$ cat config.mk
export PLATFORM = asap7
export DESIGN_NAME = pipe_issue_ctrl
export DESIGN_NICKNAME = d
export VERILOG_FILES = /design/src/rtl/pipe_issue_ctrl.sv
export SDC_FILE = /design/constraint.sdc
export NUM_CORES = 1
export LEC_CHECK = 0
export BUFFER_PORTS_ARGS = -buffer_cell BUFx3_ASAP7_75t_R
export CORE_MARGIN = 1.2
export CORE_UTILIZATION = 47
export CORNER = TC
export CTS_CLUSTER_DIAMETER = 50
export DETAILED_ROUTE_END_ITERATION = 10
export PLACE_DENSITY = 0.74
export SLEW_MARGIN = 20
export SYNTH_ARGS = -nofsm -noshare
export SYNTH_HDL_FRONTEND = slang
export SYNTH_SLANG_ARGS = --single-unit
$ cat constraint.sdc
# times in ps, capacitances in fF
create_clock -name clk -period 287 [get_ports clk]
set_input_delay 43.05 -clock clk [delete_from_list [all_inputs] [get_ports clk]]
set_output_delay 43.05 -clock clk [all_outputs]
set_load 5 [all_outputs]
$ cat src/rtl/pipe_issue_ctrl.sv
// Issue/run controller between IF_ID and ID_EX of the 4-stage 16-bit pipeline.
// A per-register countdown scoreboard holds back RAW hazards; a small FSM handles run/halt/step.
module pipe_issue_ctrl #(
  parameter int NREGS  = 8,
  parameter int WB_LAT = 3,
  parameter int SCNT_W = 16
) (
  input  logic              clk,
  input  logic              reset,
  input  logic              start,
  input  logic              halt_req,
  input  logic              step,
  input  logic              id_valid,
  input  logic [15:0]       id_instr,
  output logic              fetch_en,
  output logic              issue,
  output logic              bubble,
  output logic [NREGS-1:0]  busy_mask,
  output logic [2:0]        state,
  output logic              halted,
  output logic [SCNT_W-1:0] stall_count
);

  localparam int IW = (NREGS > 1) ? $clog2(NREGS) : 1;
  localparam int CW = $clog2(WB_LAT + 1);

  typedef enum logic [2:0] {
    S_IDLE   = 3'd0,
    S_RUN    = 3'd1,
    S_STEP   = 3'd2,
    S_DRAIN  = 3'd3,
    S_HALTED = 3'd4
  } state_e;

  state_e            state_q, state_d;
  logic [CW-1:0]     cnt_q [NREGS];
  logic [CW-1:0]     cnt_d [NREGS];
  logic [NREGS-1:0]  busy_q, busy_d;
  logic [SCNT_W-1:0] scnt_q, scnt_d;
  logic              halted_q, halted_d;

  logic [3:0]    op;
  logic [IW-1:0] rd, rs1, rs2;
  logic          wr_rd, rd_rs1, rd_rs2, hazard, active;
  logic          unused_ok;

  // Register fields wider than the index are masked to their low bits.
  assign op        = id_instr[15:12];
  assign rd        = id_instr[8 +: IW];
  assign rs1       = id_instr[4 +: IW];
  assign rs2       = id_instr[0 +: IW];
  assign unused_ok = ^id_instr;

  always_comb begin
    wr_rd    = (op >= 4'd1) && (op <= 4'd4);
    rd_rs1   = wr_rd;
    rd_rs2   = (op >= 4'd1) && (op <= 4'd3);
    hazard   = id_valid && ((rd_rs1 && busy_q[rs1]) || (rd_rs2 && busy_q[rs2]));
    active   = (state_q == S_RUN) || (state_q == S_STEP);
    issue    = active && id_valid && !hazard;
    fetch_en = ((state_q == S_RUN) && !hazard) || ((state_q == S_STEP) && issue);
    bubble   = !issue;
  end

  // NOTE: every always_comb output gets a default before any branch, so no path can infer a latch.
  always_comb begin
    for (int r = 0; r < NREGS; r++) begin
      cnt_d[r] = cnt_q[r];
      // A fresh load wins over this register's own decrement in the same cycle.
      if (issue && wr_rd && (rd == IW'(r))) begin
        cnt_d[r] = CW'(WB_LAT);
      end else if (cnt_q[r] != '0) begin
        cnt_d[r] = cnt_q[r] - 1'b1;
      end
      busy_d[r] = (cnt_d[r] != '0);
    end
  end

  always_comb begin
    scnt_d = scnt_q;
    if (active && hazard && (scnt_q != '1)) begin
      scnt_d = scnt_q + 1'b1;
    end
  end

  // halt_req outranks start and step in every state.
  always_comb begin
    state_d = state_q;
    case (state_q)
      S_IDLE: begin
        if (halt_req)   state_d = S_DRAIN;
        else if (start) state_d = S_RUN;
      end
      S_RUN: begin
        if (halt_req) state_d = S_DRAIN;
      end
      S_STEP: begin
        if (halt_req || issue) state_d = S_DRAIN;
      end
      S_DRAIN: begin
        if (busy_q == '0) state_d = S_HALTED;
      end
      S_HALTED: begin
        if (halt_req)   state_d = S_DRAIN;
        else if (start) state_d = S_RUN;
        else if (step)  state_d = S_STEP;
      end
      default: state_d = S_IDLE;
    endcase
    halted_d = (state_d == S_HALTED);
  end

  // NOTE: sequential state uses non-blocking assignments so all flops update together at the edge.
  always_ff @(posedge clk) begin
    if (reset) begin
      state_q  <= S_IDLE;
      busy_q   <= '0;
      scnt_q   <= '0;
      halted_q <= 1'b0;
      // NOTE: the scoreboard array is reset on purpose; stale counts after reset would stall fresh code.
      for (int r = 0; r < NREGS; r++) cnt_q[r] <= '0;
    end else begin
      state_q  <= state_d;
      busy_q   <= busy_d;
      scnt_q   <= scnt_d;
      halted_q <= halted_d;
      for (int r = 0; r < NREGS; r++) cnt_q[r] <= cnt_d[r];
    end
  end

  assign busy_mask   = busy_q;
  assign state       = state_q;
  assign halted      = halted_q;
  assign stall_count = scnt_q;

endmodule

# After elaboration in Yosys (flattened, before gate mapping)
# Memory sizes are Yosys's and may differ from the RTL's.
# Index checks and enable logic that the tools add are counted.
classes:
  n_lt_le_gt_ge: 5
  reduce_logical: 45
  bitwise_logic: 8
  mux: 40
  addsub: 9
  eq_ne: 13
ops:
  columns: ["operator", "n"]
  rows:
  - ["2-bit 2-to-1 mux", 24]
  - ["2-bit nonzero test", 16]
  - ["3-bit 2-to-1 mux", 8]
  - ["1-bit logical AND", 20]
  - ["3-bit equality test, second input constant", 6]
  - ["16-bit by 1-bit adder with 16-bit output, second input constant", 1]
  - ["16-bit inequality test, second input constant", 1]
  - ["2-bit by 1-bit subtractor with 2-bit output, second input constant", 8]
  - ["3-bit one-hot mux with 5 select lines", 1]
  - ["3-bit by 2-bit equality test with 1-bit output, second input constant", 4]
  - ["8-bit logical NOT", 1]
  - ["3-bit by 4-bit less-than comparator with 1-bit output, second input constant", 2]
  - ["1-bit OR", 8]
  - ["1-bit binary-select mux with 3-bit select", 2]
  - ["3-bit by 1-bit equality test with 1-bit output, second input constant", 2]
  - ["3-bit logical NOT", 2]
  - ["1-bit 2-to-1 mux", 5]
  - ["4-bit by 1-bit greater-or-equal comparator with 1-bit output, second input constant", 1]
  - ["4-bit by 2-bit <= comparator with 1-bit output, second input constant", 1]
  - ["4-bit by 3-bit <= comparator with 1-bit output, second input constant", 1]
  - ["1-bit logical OR", 4]
  - ["1-bit logical NOT", 2]
totals:
  n_memories: 1
  regBits: 28
  out_inout_bits: 31
  mem_bits_rw: 16
  in_bits: 22
  elab_cells: 125
memory_table:
  columns: ["name", "depth", "width", "rd", "rd_ports_with_merged_regs", "wr", "line", "rtl"]
  rows:
  - ["cnt_q", 8, 2, 8, 0, 8, "36", "logic [CW-1:0] cnt_q [NREGS];"]

# Depth between registers and ports, before layout
# Gate-level depths: netlist of the first run.
logic_depth:
  word_depth: 11
  ltp_mapped: 9
  ltp_nobuf: 7

# Least setup slack after synthesis of the first run
# No wires, ideal clock.
synth_path:
  path_type: "reg-to-output"
  start: "reg busy_q[4], in the netlist busy_mask[4]"
  end: "out fetch_en"
  setup_slack_ps: -60.2
  t_arrival_ps: 304.2
  n_path_buf: 2
  t_required_ps: 244.0
  path_stages_with_launch: 9
  path_cell_list: "DFFHQNx1 > INVx1 > OA211x2 > OR3x1 > AO32x1 > BUFx2 > BUFx2 > NAND2x1 > AND4x1"
synth_via:
  elab_chain_len: 9
  word_cells_on_any_way: 13
  cone_classes: "4 x mux; 9 x reduce/logical"
synth_rtl:
  columns: ["element", "line", "rtl"]
  rows:
  - ["start, declared", "38", "logic [NREGS-1:0] busy_q, busy_d;"]
  - ["start signal, assigned", "124", "busy_q <= busy_d;"]
  - ["1-bit binary-select mux with 3-bit select", "58", "hazard = id_valid && ((rd_rs1 && busy_q[rs1]) || (rd_rs2 && busy_q[rs2]));"]
  - ["1-bit 2-to-1 mux (implied by the code)", "58", null]
  - ["1-bit logical AND", "58", null]
  - ["1-bit logical OR *", "58", null]
  - ["1-bit logical AND *", "58", null]
  - ["1-bit logical NOT *", "60, 61", null]
  - ["1-bit logical AND", "60", "issue = active && id_valid && !hazard;"]
  - ["1-bit logical AND", "61", "fetch_en = ((state_q == S_RUN) && !hazard) || ((state_q == S_STEP) && issue);"]
  - ["1-bit logical OR *", "61", null]
  - ["end, declared", "15", "output logic fetch_en,"]
# Mark *: on every way between the ends. The rest lies on a longest branch, timed or not. The select of a mux whose other input is x is not followed.

# Worst setup path in the final report of the first run
layout_path:
  start: "reg busy_q[5], in the netlist busy_mask[5]"
  end: "out issue"
layout_via:
  elab_chain_len: 7
  word_cells_on_any_way: 10
  cone_classes: "4 x mux; 6 x reduce/logical"
layout_rtl:
  columns: ["element", "line", "rtl"]
  rows:
  - ["1-bit binary-select mux with 3-bit select", "58", null]
  - ["1-bit 2-to-1 mux (implied by the code)", "58", null]
  - ["1-bit logical AND", "58", null]
  - ["1-bit logical OR *", "58", null]
  - ["1-bit logical AND *", "58", null]
  - ["1-bit logical NOT *", "60", null]
  - ["1-bit logical AND *", "60", null]
  - ["end, declared", "16", "output logic issue,"]
# Marked as above.

==> implementation parameters, run 1 <==
Parameter                              Value

Yosys
  Post-synthesis share of cell area spent on full adders, half adders and majority gates    0%
  Synthesized-area fraction occupied by xor and xnor cells    0.481%
  Synthesis-stage register bit count    43
  Post-synthesis cell count    275
  Number of unique standard cell types used by synthesis    32
  Yosys warns    1
  Nets in the synthesized netlist    297
  Fraction of the yosys area taken by sequential cells    37.6%
  Synthesized-area fraction occupied by ao, oa, aoi and oai cells    22.9%
  Primary FF master, synth    DFFHQNx1
  Top cell type's share of synthesized area    37.6%
  Share of synthesized registers carrying an async set or reset    0%
  Synthesized area divided by synthesized cell count    0.121 um2
  Netlist Area Pre-Place    33.3 um2
  Largest area contributor in the netlist    DFFHQNx1
  Main combinational cell family by area after synthesis    simple AND/OR/NAND/NOR gates
  Share of synthesized cell area in and, or, nand and nor gates    28.4%
  Leading cell types by total area after synthesis    DFFHQNx1 38%, INVx1 6.7%, NAND2x1 6.0%

Floorplan
  Die footprint    117 um2
  Effective utilization at floorplan    49.2%
  Area inside the core boundary    67.8 um2
  I/O Pins    53
  Number of rows created at floorplan    30
  Die extent in x    10.8 um
  Die Ht    10.8 um

Pwr
  Share of total power in the clock network    25.2%
  Power share of the combinational group    26.5%
  Switching Power    0.000107 W
  Tot Pwr    0.000375 W
  Leakage power    45.9 nW
  Power per cell area    8600 nW/um2
  Proportion of total power due to net switching    28.4%
  Largest vdd supply drop    2.28 mV
  Internal power summed over all cells    0.000268 W
  Sequential share of power    48.3%

Timing
  Worst slew margin relative to its limit    72.4%
  Transition time of the tightest slew-check pin    88.2 ps
  Finish-stage setup viols    44
  RSZ-0062 raised after global routing    yes
  Worst hold margin    9.48 ps
  Post-route worst setup slack    -70.8 ps
  Slew Viols, Final    0
  Clk_skew    6.43 ps
  Total count of hold-check failures in the final report    0
  Peak clock frequency supported by timing    2.79 GHz
  Minimum clock period    358 ps
  Final cycle utilization of the critical path    125%

Run status
  Violated checks    setup timing
  Outcome    complete, but fails checks

Global routing
  Vias in the first global route    2540
  M2 routing resource usage after global routing    16.2%
  Global-route wire length before repair    1110 um
  Gr ovfl total    0
  Most congested layer reported by global routing    M2
  Maximum number of pins on one net before global-route repair    17
  GRT M4 Usage    2.06%
  Total GRT Usage    7.26%
  M3 Resource Use GR    14.7%

Clock tree
  H-tree Lvls    2
  TritonCTS clock tree    done
  Clock sink count    43
  CTS buffer count    5
  Hold buffers post-CTS    0
  Post-CTS clock slew at the launch and capture registers of the worst setup and hold paths    39 ps
  Later-pin clock latency in the skew report    55 ps
  CTS Root Cell    BUFx2
  Clock Tree Buf Depth    2

Routing
  Initial DRT Pass Iterations    4
  Final wirelength    674 um
  Post-route antenna net violation count    0
  Number of design rule violations left after detail routing    0
  Via Count    2755
  Average wire length per cell after detail routing    1.62 um
  M4 Routed Length    56 um
  Sum of routed wire segments on M2    270 um
  Detailed-route vias per instance    6.62
  Detailed Route Iter0 Violations    120
  Wire length on M3    326 um

Setup path
  Cell repeated most along the worst path    BUFx6f
  Startpoint types    flip-flop
  Arrival time at the worst endpoint    315 ps
  Standard cell with the maximum stage delay on the critical path    DFFHQNx1
  Critical path, cell by cell    BUFx3 > NAND2x1 > OA21x2 > OA222x2 > AO32x1 > BUFx6f > OR2x6 > INVx4 > BUFx6f
  Element type at the critical path end    primary output
  Critical Path Fanout Max    3
  Path depth of the worst reg2reg path    11
  Dominant delay contributor by cell family on the critical path    compound AO/OA/AOI/OAI gates
  Stage delay of the slowest cell on the critical path    68 ps
  Worst R2R Setup Slack    -55 ps
  Buf+Inv Stages, Crit Path    4
  Cell depth of the worst setup path    9
  Classification of the worst setup path    reg2out
  Required time at the worst-slack endpoint    244 ps

Job
  MaxCap Viol Count    0

Min path
  Hold/Removal Path Class    in2reg
  Worst hold stages    2

Place
  Routability Congestion    0.556
  HPWL Detailed    494 um
  Count of input and output buffers    49
  Placed cell count    401

Layout
  Antenna Diode Count    0
  P&R area growth vs syn    30.8%
  Number of standard cells in the layout, taps in and fillers out    416
  End-of-flow core utilization    64.3%
  Ratio of cells with drive above 1 in the final layout    40.7%
  Final layout net count    377
  Fill cell count    386
==> worst reg2reg max path: stages (launching register included) <==
cell and delay (ps):
DFFHQNx1 68, BUFx3 27, NAND2x1 10, OA21x2 22, OA222x2 32, AO32x1 33, BUFx6f 22, BUFx3 21
BUFx12f 21, NOR3x1 21, BUFx6f 25, AO33x2 39
==> synthesized netlist by cell type, types with 2 or more instances <==
master and count:
AND3x1 16, AND4x1 9, NAND2x1 23, AND5x1 5, NOR3x1 2, BUFx3 3
OR4x1 6, NAND3x1 2, OR2x2 6, OA211x2 6, OR3x1 7, AO21x1 21
AO32x1 8, NOR2x1 6, OA21x2 9, AO33x2 8, OR5x1 3, DFFHQNx1 43
INVx1 51, AND2x2 6, AND4x2 2, BUFx2 12, AOI21x1 12
==> worst paths after layout <==
kind	from	end
worst min register to register	cnt_q[0][3]	busy_mask[1]
worst max-delay path	busy_mask[5]	issue
worst min-delay path	reset	cnt_q[0][2]
worst max register to register	busy_mask[5]	cnt_q[1][6]
==> per-stage QoR <==
step / cell area, um2 / TNS (ps) / setup WS (ps)
2_1_floorplan: 33.5 / -284 / -25.7
3_3_place_gp: 41.4 / -543 / -24.0
3_5_place_dp: 41.4 / -504 / -23.6
4_1_cts: 43.5 / -1930 / -71.1
5_1_grt: 43.6 / -2413 / -83.3
6_report: 43.6 / -1971 / -70.8
==> state kept, by name, indices dropped and copies added (netlist names) <==
register / flops
stall_count: 16
halted: 1
cnt_q: 16
state: 2
busy_mask: 8
==> cells by family after synthesis <==
| logic type | after synthesis |
|---|---|
| simple gates | 96 |
| flops | 43 |
| xor+xnor | 1 |
| compound gates | 68 |
| buf+inv | 67 |
==> power groups by stage <==
stage | Sequential [W] | Clock [W] | Combinational [W]
finish | 0.000181 | 0.0000946 | 0.0000992
global route | 0.000181 | 0.000100 | 0.000103
CTS | 0.000181 | 0.0000952 | 0.0000977
detailed placement | 0.000189 | 0 | 0.0000855
global placement | 0.000189 | 0 | 0.0000851
floorplan | 0.000190 | 0 | 0.0000588
==> placed cells by master, fill, tap and decap left out, types with 7 or more instances in the layout <==
cell	instances
BUFx2	7
AND4x1	8
OA21x2	9
AO32x1	8
OR3x1	7
NAND2x1	23
AOI21x1	12
BUFx6f	10
AO33x2	8
AO21x1	21
INVx1	46
AND3x1	16
DFFHQNx1	43
BUFx3	76
==> area by class of cell <==
type	instances	area (um2)	area share, %
repair buffers	89	8.89	20.4
multi-input cells	165	17.4	39.9
well taps	60	1.75	4.01
clock buffers	8	0.714	1.64
inverters	51	2.33	5.35
flip-flops and latches	43	12.5	28.8
==> routing by layer <==
metal  up-vias  share of wire, %
M7           -                 0
M5           0               3.0
M1        1124                 -
M3         151                48
M2        1451                40
M6           0                 0
M4          29               8.3
==> what timing repair did <==
| action | CTS | global route |
|---|---|---|
| cloned | 4 | 0 |
| endpoints found under the setup margin | 41 | 44 |
| setup buffers | 3 | 1 |
| pin swaps | 6 | 1 |
| gates resized for setup | 18 | 4 |
No activity file was read; power rests on OpenSTA's default activity.
==> inputs of run 2 (changes only) <==
--- a/constraint.sdc
+++ b/constraint.sdc
@@ -4,2 +4,2 @@
 set_output_delay 43.05 -clock clk [all_outputs]
-set_load 5 [all_outputs]
+set_load 2 [all_outputs]
==> implementation parameters, run 2 (synthesized netlist as in run 1, its figures left out) <==
Parameter                              Value

Layout
  Most common cell after layout, fill and taps aside    BUFx3
  Fill cell count    352 (-8.8%)
  Sequential cell area    12.5 um2 (unchanged)
  Area occupied by multi-input gates    17.4 um2 (+0.25%)
  Most frequent cells in the layout    76 x BUFx3, 50 x INVx1, 43 x DFFHQNx1
  Final layout net count    378 (+0.27%)
  P&R area growth vs syn    31.5%
  Antenna Diode Count    0 (unchanged)
  Post-Layout Inst Area    43.8 um2 (+0.53%)
  Ratio of cells with drive above 1 in the final layout    40.1% (-0.67 points)
  Number of standard cells in the layout, taps in and fillers out    417 (+0.24%)

Pwr
  Sequential share of power    48.9% (+0.6 points)
  Largest vdd supply drop    2.30 mV (+1.0%)
  Internal power summed over all cells    0.000267 W (-0.44%)
  Share of total power in the clock network    26.4% (+1.2 points)
  Proportion of total power due to net switching    27.9% (-0.56 points)
  Power share of the combinational group    24.7% (-1.8 points)
  Leakage power    46.3 nW (+0.87%)
  Switching Power    0.000103 W (-3.2%)
  Power per cell area    8450 nW/um2 (-1.7%)

Timing
  Finish-stage setup viols    43 (-2.3%)
  Worst slew margin relative to its limit    69.9% (-2.5 points)
  Clk_skew    6.42 ps (-0.00935 ps)
  Slew Viols, Final    0 (unchanged)
  Peak clock frequency supported by timing    2.83 GHz (+1.2%)
  Post-route worst setup slack    -66.7 ps (+4.18 ps)
  Transition time of the tightest slew-check pin    96.2 ps (+8.03 ps)
  Minimum clock period    354 ps (-4.18 ps)
  RSZ-0062 raised after global routing    yes
  Final cycle utilization of the critical path    123% (-1.5 points)
  Total count of hold-check failures in the final report    0 (unchanged)

Routing
  Detailed Route Iter0 Violations    88 (-27%)
  Detailed-route vias per instance    6.58 (-0.60%)
  Initial DRT Pass Iterations    4 (unchanged)
  Number of design rule violations left after detail routing    0 (unchanged)
  Post-route antenna net violation count    0 (unchanged)
  Average wire length per cell after detail routing    1.61 um (-0.39%)
  Final wirelength    673 um (-0.15%)
  Via Count    2745 (-0.36%)

Clock tree
  H-tree Lvls    2 (unchanged)
  Clock Tree Buf Depth    2 (unchanged)
  Later-pin clock latency in the skew report    55 ps (about the same)
  Post-CTS clock slew at the launch and capture registers of the worst setup and hold paths    40 ps (about the same)
  Hold buffers post-CTS    0 (unchanged)
  TritonCTS clock tree    done
  CTS buffer count    5 (unchanged)
  Clock sink count    43 (unchanged)
  CTS Root Cell    BUFx2

Floorplan
  Die Ht    10.8 um (unchanged)
  Die extent in x    10.8 um (unchanged)
  Area inside the core boundary    67.8 um2 (unchanged)
  Effective utilization at floorplan    49.2% (unchanged)
  I/O Pins    53 (unchanged)
  Number of rows created at floorplan    30 (unchanged)
  Die footprint    117 um2 (unchanged)

Setup path
  Arrival time at the worst endpoint    311 ps (-4 ps)
  Element type at the critical path end    primary output
  Startpoint types    flip-flop
  Worst R2R Setup Slack    -43 ps (+12 ps)
  Critical Path Fanout Max    3 (unchanged)
  Classification of the worst setup path    reg2out
  Required time at the worst-slack endpoint    244 ps (about the same)

Global routing
  Vias in the first global route    2558 (+0.71%)
  Global-route wire length before repair    1090 um (-1.4%)
  Total GRT Usage    7.06% (-0.20 points)
  Maximum number of pins on one net before global-route repair    17 (unchanged)
  Gr ovfl total    0 (unchanged)

Run status
  Violated checks    setup timing
  Outcome    complete, but fails checks

Place
  Routability Congestion    0.552 (-0.77%)
  HPWL Detailed    493 um (-0.10%)
  Placed cell count    399 (-0.50%)
  Count of input and output buffers    49 (unchanged)
  Placed Instance Area    41.1 um2 (-0.81%)

Job
  MaxCap Viol Count    0 (unchanged)

Min path
  Hold/Removal Path Class    in2reg
[run 2: changes by cell type in the layout (fill, tap and decap cells not counted), moves of 2 or more]
cell,change
INVx1,+4
BUFx4f,+2
INVx2,-3
BUFx2,-2
[run 2: final timing paths]
check / to / from / depth (start not counted)
worst max register to register: cnt_q[0][1] / busy_mask[5] / 10
worst max-delay path: fetch_en / busy_mask[5] / 8
worst min register to register: busy_mask[1] / cnt_q[0][3] / 1
worst min-delay path: cnt_q[0][6] / reset / 2
[run 2: metal layers]
metal	routed length [um]	GRT usage (%)	up-vias
M3	322	14.2	158
M1	-	-	1125
M6	0	0	0
M5	25	2.32	0
M7	0	0	-
M2	262	15.5	1431
M4	63	2.16	31
[run 2: final cells by class]
type | count | share of cell area (%)
multi-input combinational | 165 | 39.7
tap | 60 | 3.99
clock buffer | 7 | 1.56
sequential | 43 | 28.6
inverter | 51 | 5.12
clock inverter | 1 | 0.166
timing repair buffer | 90 | 20.8
[run 2: power by group through the flow]
stage	logic [W]	clock network, W	registers [W]
after floorplan	0.0000531	0	0.000190
after global placement	0.0000781	0	0.000189
after detailed placement	0.0000783	0	0.000189
after CTS	0.0000894	0.0000983	0.000181
after global routing	0.0000955	0.000103	0.000181
final	0.0000917	0.0000978	0.000181
[run 2: repair_timing]
action	CTS	global route
resized for setup	20	7
cloned	3	1
pin swaps	6	10
setup buffers	4	3
setup endpoints to repair	38	44
[run 2: per-stage QoR]
stage               util [%]  total power [W]  hold slack [ps]  setup slack (ps)  TNS [ps]
floorplan                  -         0.000243             53.6             -19.7      -229
global placement        60.6         0.000267             55.6             -18.4      -240
detailed placement      60.6         0.000268             55.7             -20.9      -256
CTS                     64.0         0.000369             9.02             -73.5     -1472
global route            64.7         0.000380             8.02             -76.9     -1826
finish                  64.7         0.000370             9.21             -66.7     -1491
[run 2: worst max-delay path, stage by stage, from the launching register on]
cell,delay (ps)
DFFHQNx1,70
BUFx3,26
NAND2x1,9
OA21x2,18
OA222x2,29
AO32x1,37
NAND2x1,14
AND4x1,32
BUFx3,20
==> inputs of run 3 (changes only) <==
PLACE_DENSITY = 0.82   (was 0.74)
==> implementation parameters, run 3 (synthesized netlist as in run 1, its figures left out) <==
Parameter                              Value

Run status
  Outcome    complete, but fails checks
  Violated checks    setup timing

Routing
  Initial DRT Pass Iterations    2 (-2)
  Detailed-route vias per instance    6.74 (+2.3%)
  Final wirelength    700 um (+4.0%)
  Post-route antenna net violation count    0 (unchanged)
  Average wire length per cell after detail routing    1.68 um (+4.0%)
  Detailed Route Iter0 Violations    128 (+45%)
  Via Count    2809 (+2.3%)
  Number of design rule violations left after detail routing    0 (unchanged)

Timing
  Post-route worst setup slack    -62.4 ps (+4.29 ps)
  Finish-stage setup viols    43 (unchanged)
  Transition time of the tightest slew-check pin    94.1 ps (-2.20 ps)
  RSZ-0062 raised after global routing    yes
  Setup TNS    -863 ps (+629 ps)
  Minimum clock period    349 ps (-4.29 ps)
  Slew Viols, Final    0 (unchanged)
  Worst slew margin relative to its limit    70.6% (+0.69 points)
  Worst hold margin    8.15 ps (-1.06 ps)
  Peak clock frequency supported by timing    2.86 GHz (+1.2%)
  Clk_skew    6.56 ps (+0.135 ps)
  Final cycle utilization of the critical path    122% (-1.5 points)
  Total count of hold-check failures in the final report    0 (unchanged)

Pwr
  Internal power summed over all cells    0.000263 W (-1.4%)
  Switching Power    0.000101 W (-2.3%)
  Sequential share of power    49.7% (+0.8 points)
  Power per cell area    8290 nW/um2 (-1.8%)
  Proportion of total power due to net switching    27.7% (-0.18 points)
  Leakage power    45.9 nW (-0.81%)
  Power share of the combinational group    24.5% (-0.2 points)
  Largest vdd supply drop    2.20 mV (-4.4%)
  Share of total power in the clock network    25.8% (-0.6 points)

Floorplan
  Effective utilization at floorplan    49.2% (unchanged)
  Area inside the core boundary    67.8 um2 (unchanged)
  Die footprint    117 um2 (unchanged)
  I/O Pins    53 (unchanged)
  Die extent in x    10.8 um (unchanged)
  Die Ht    10.8 um (unchanged)
  Number of rows created at floorplan    30 (unchanged)

Global routing
  M2 routing resource usage after global routing    16.6% (+1.1 points)
  M3 Resource Use GR    14.2% (+0.054 points)
  Most congested layer reported by global routing    M2
  Total GRT Usage    7.30% (+0.24 points)
  Global-route wire length before repair    1120 um (+2.3%)
  GRT M4 Usage    2.13% (-0.035 points)
  Vias in the first global route    2576 (+0.70%)
  Maximum number of pins on one net before global-route repair    17 (unchanged)
  Gr ovfl total    0 (unchanged)

Layout
  Most common cell after layout, fill and taps aside    BUFx3
  Final layout net count    379 (+0.26%)
  P&R area growth vs syn    31.8%
  Most frequent cells in the layout    78 x BUFx3, 50 x INVx1, 43 x DFFHQNx1
  Antenna Diode Count    0 (unchanged)
  Ratio of cells with drive above 1 in the final layout    40.6% (+0.56 points)
  Fill cell count    335 (-4.8%)
  End-of-flow core utilization    64.8% (+0.11 points)

Place
  Routability Congestion    0.553 (+0.11%)
  HPWL Detailed    506 um (+2.7%)
  Setup slack at placement    -20.0 ps (+0.870 ps)
  Count of input and output buffers    49 (unchanged)

Min path
  Hold/Removal Path Class    in2reg

Clock tree
  CTS buffer count    5 (unchanged)
  Clock sink count    43 (unchanged)
  Clock Tree Buf Depth    2 (unchanged)
  Post-CTS clock slew at the launch and capture registers of the worst setup and hold paths    40 ps (about the same)
  H-tree Lvls    2 (unchanged)
  Later-pin clock latency in the skew report    55 ps (about the same)
  CTS Root Cell    BUFx2
  TritonCTS clock tree    done

Setup path
  Critical Path Fanout Max    4 (+1)
  Classification of the worst setup path    reg2out
  Required time at the worst-slack endpoint    244 ps (about the same)
  Startpoint types    flip-flop
  Element type at the critical path end    primary output
  Arrival time at the worst endpoint    306 ps (-4 ps)

Job
  MaxCap Viol Count    0 (unchanged)
[run 3: changes by cell type in the layout (fill, tap and decap cells not counted), sizes merged]
cell	previous run	this run
BUF	97	98
INV	52	51
[run 3: path summary, 6_finish.rpt]
kind,start,end,slack (ps),cells after the start
min,reset,cnt_q[0][6],8,2
max,busy_mask[5],fetch_en,-62,7
max reg2reg,busy_mask[7],stall_count[15],-35,10
min reg2reg,cnt_q[0][7],busy_mask[3],55,1
[run 3: repair_timing]
action	in CTS	in global routing
setup buffers	3	2
endpoints found under the setup margin	36	43
pin swaps	21	5
gates resized for setup	12	10
hold buffers	0	0
cloned	5	1
[run 3: through the flow]
stage | cells | power (W) | cell area (um2)
after global routing | 417 | 0.000373 | 43.9
after detailed placement | 400 | 0.000267 | 41.2
after CTS | 415 | 0.000359 | 43.2
after floorplan | 275 | 0.000243 | 33.5
final | 417 | 0.000364 | 43.9
after global placement | 400 | 0.000266 | 41.2
[run 3: cell type report]
class | instances | area [um2] | area share [%]
clock buffers | 7 | 0.685 | 1.56
repair buffers | 91 | 8.92 | 20.3
multi-input cells | 165 | 17.8 | 40.5
inverters | 51 | 2.25 | 5.11
flip-flops and latches | 43 | 12.5 | 28.6
well taps | 60 | 1.75 | 3.98
[run 3: layer usage]
metal  vias to the layer above  wire length, um
M6                           0                0
M4                          29               74
M3                         184              333
M2                        1470              267
M1                        1126                -
M7                           -                0
M5                           0               25
[run 3: power by group through the flow]
stage          registers, W  clock network, W   logic, W
4_1_cts            0.000181         0.0000942  0.0000840
3_3_place_gp       0.000189                 0  0.0000767
2_1_floorplan      0.000190                 0  0.0000531
5_1_grt            0.000181         0.0000992  0.0000930
3_5_place_dp       0.000189                 0  0.0000774
6_report           0.000181         0.0000941  0.0000891
[run 3: critical path, stage by stage (launching register included)]
cell and delay [ps]:
DFFHQNx1 70, NAND2x1 12, OA211x2 35, OR3x1 26, AO32x1 42, NAND2x1 16
AND4x1 31, BUFx3 20
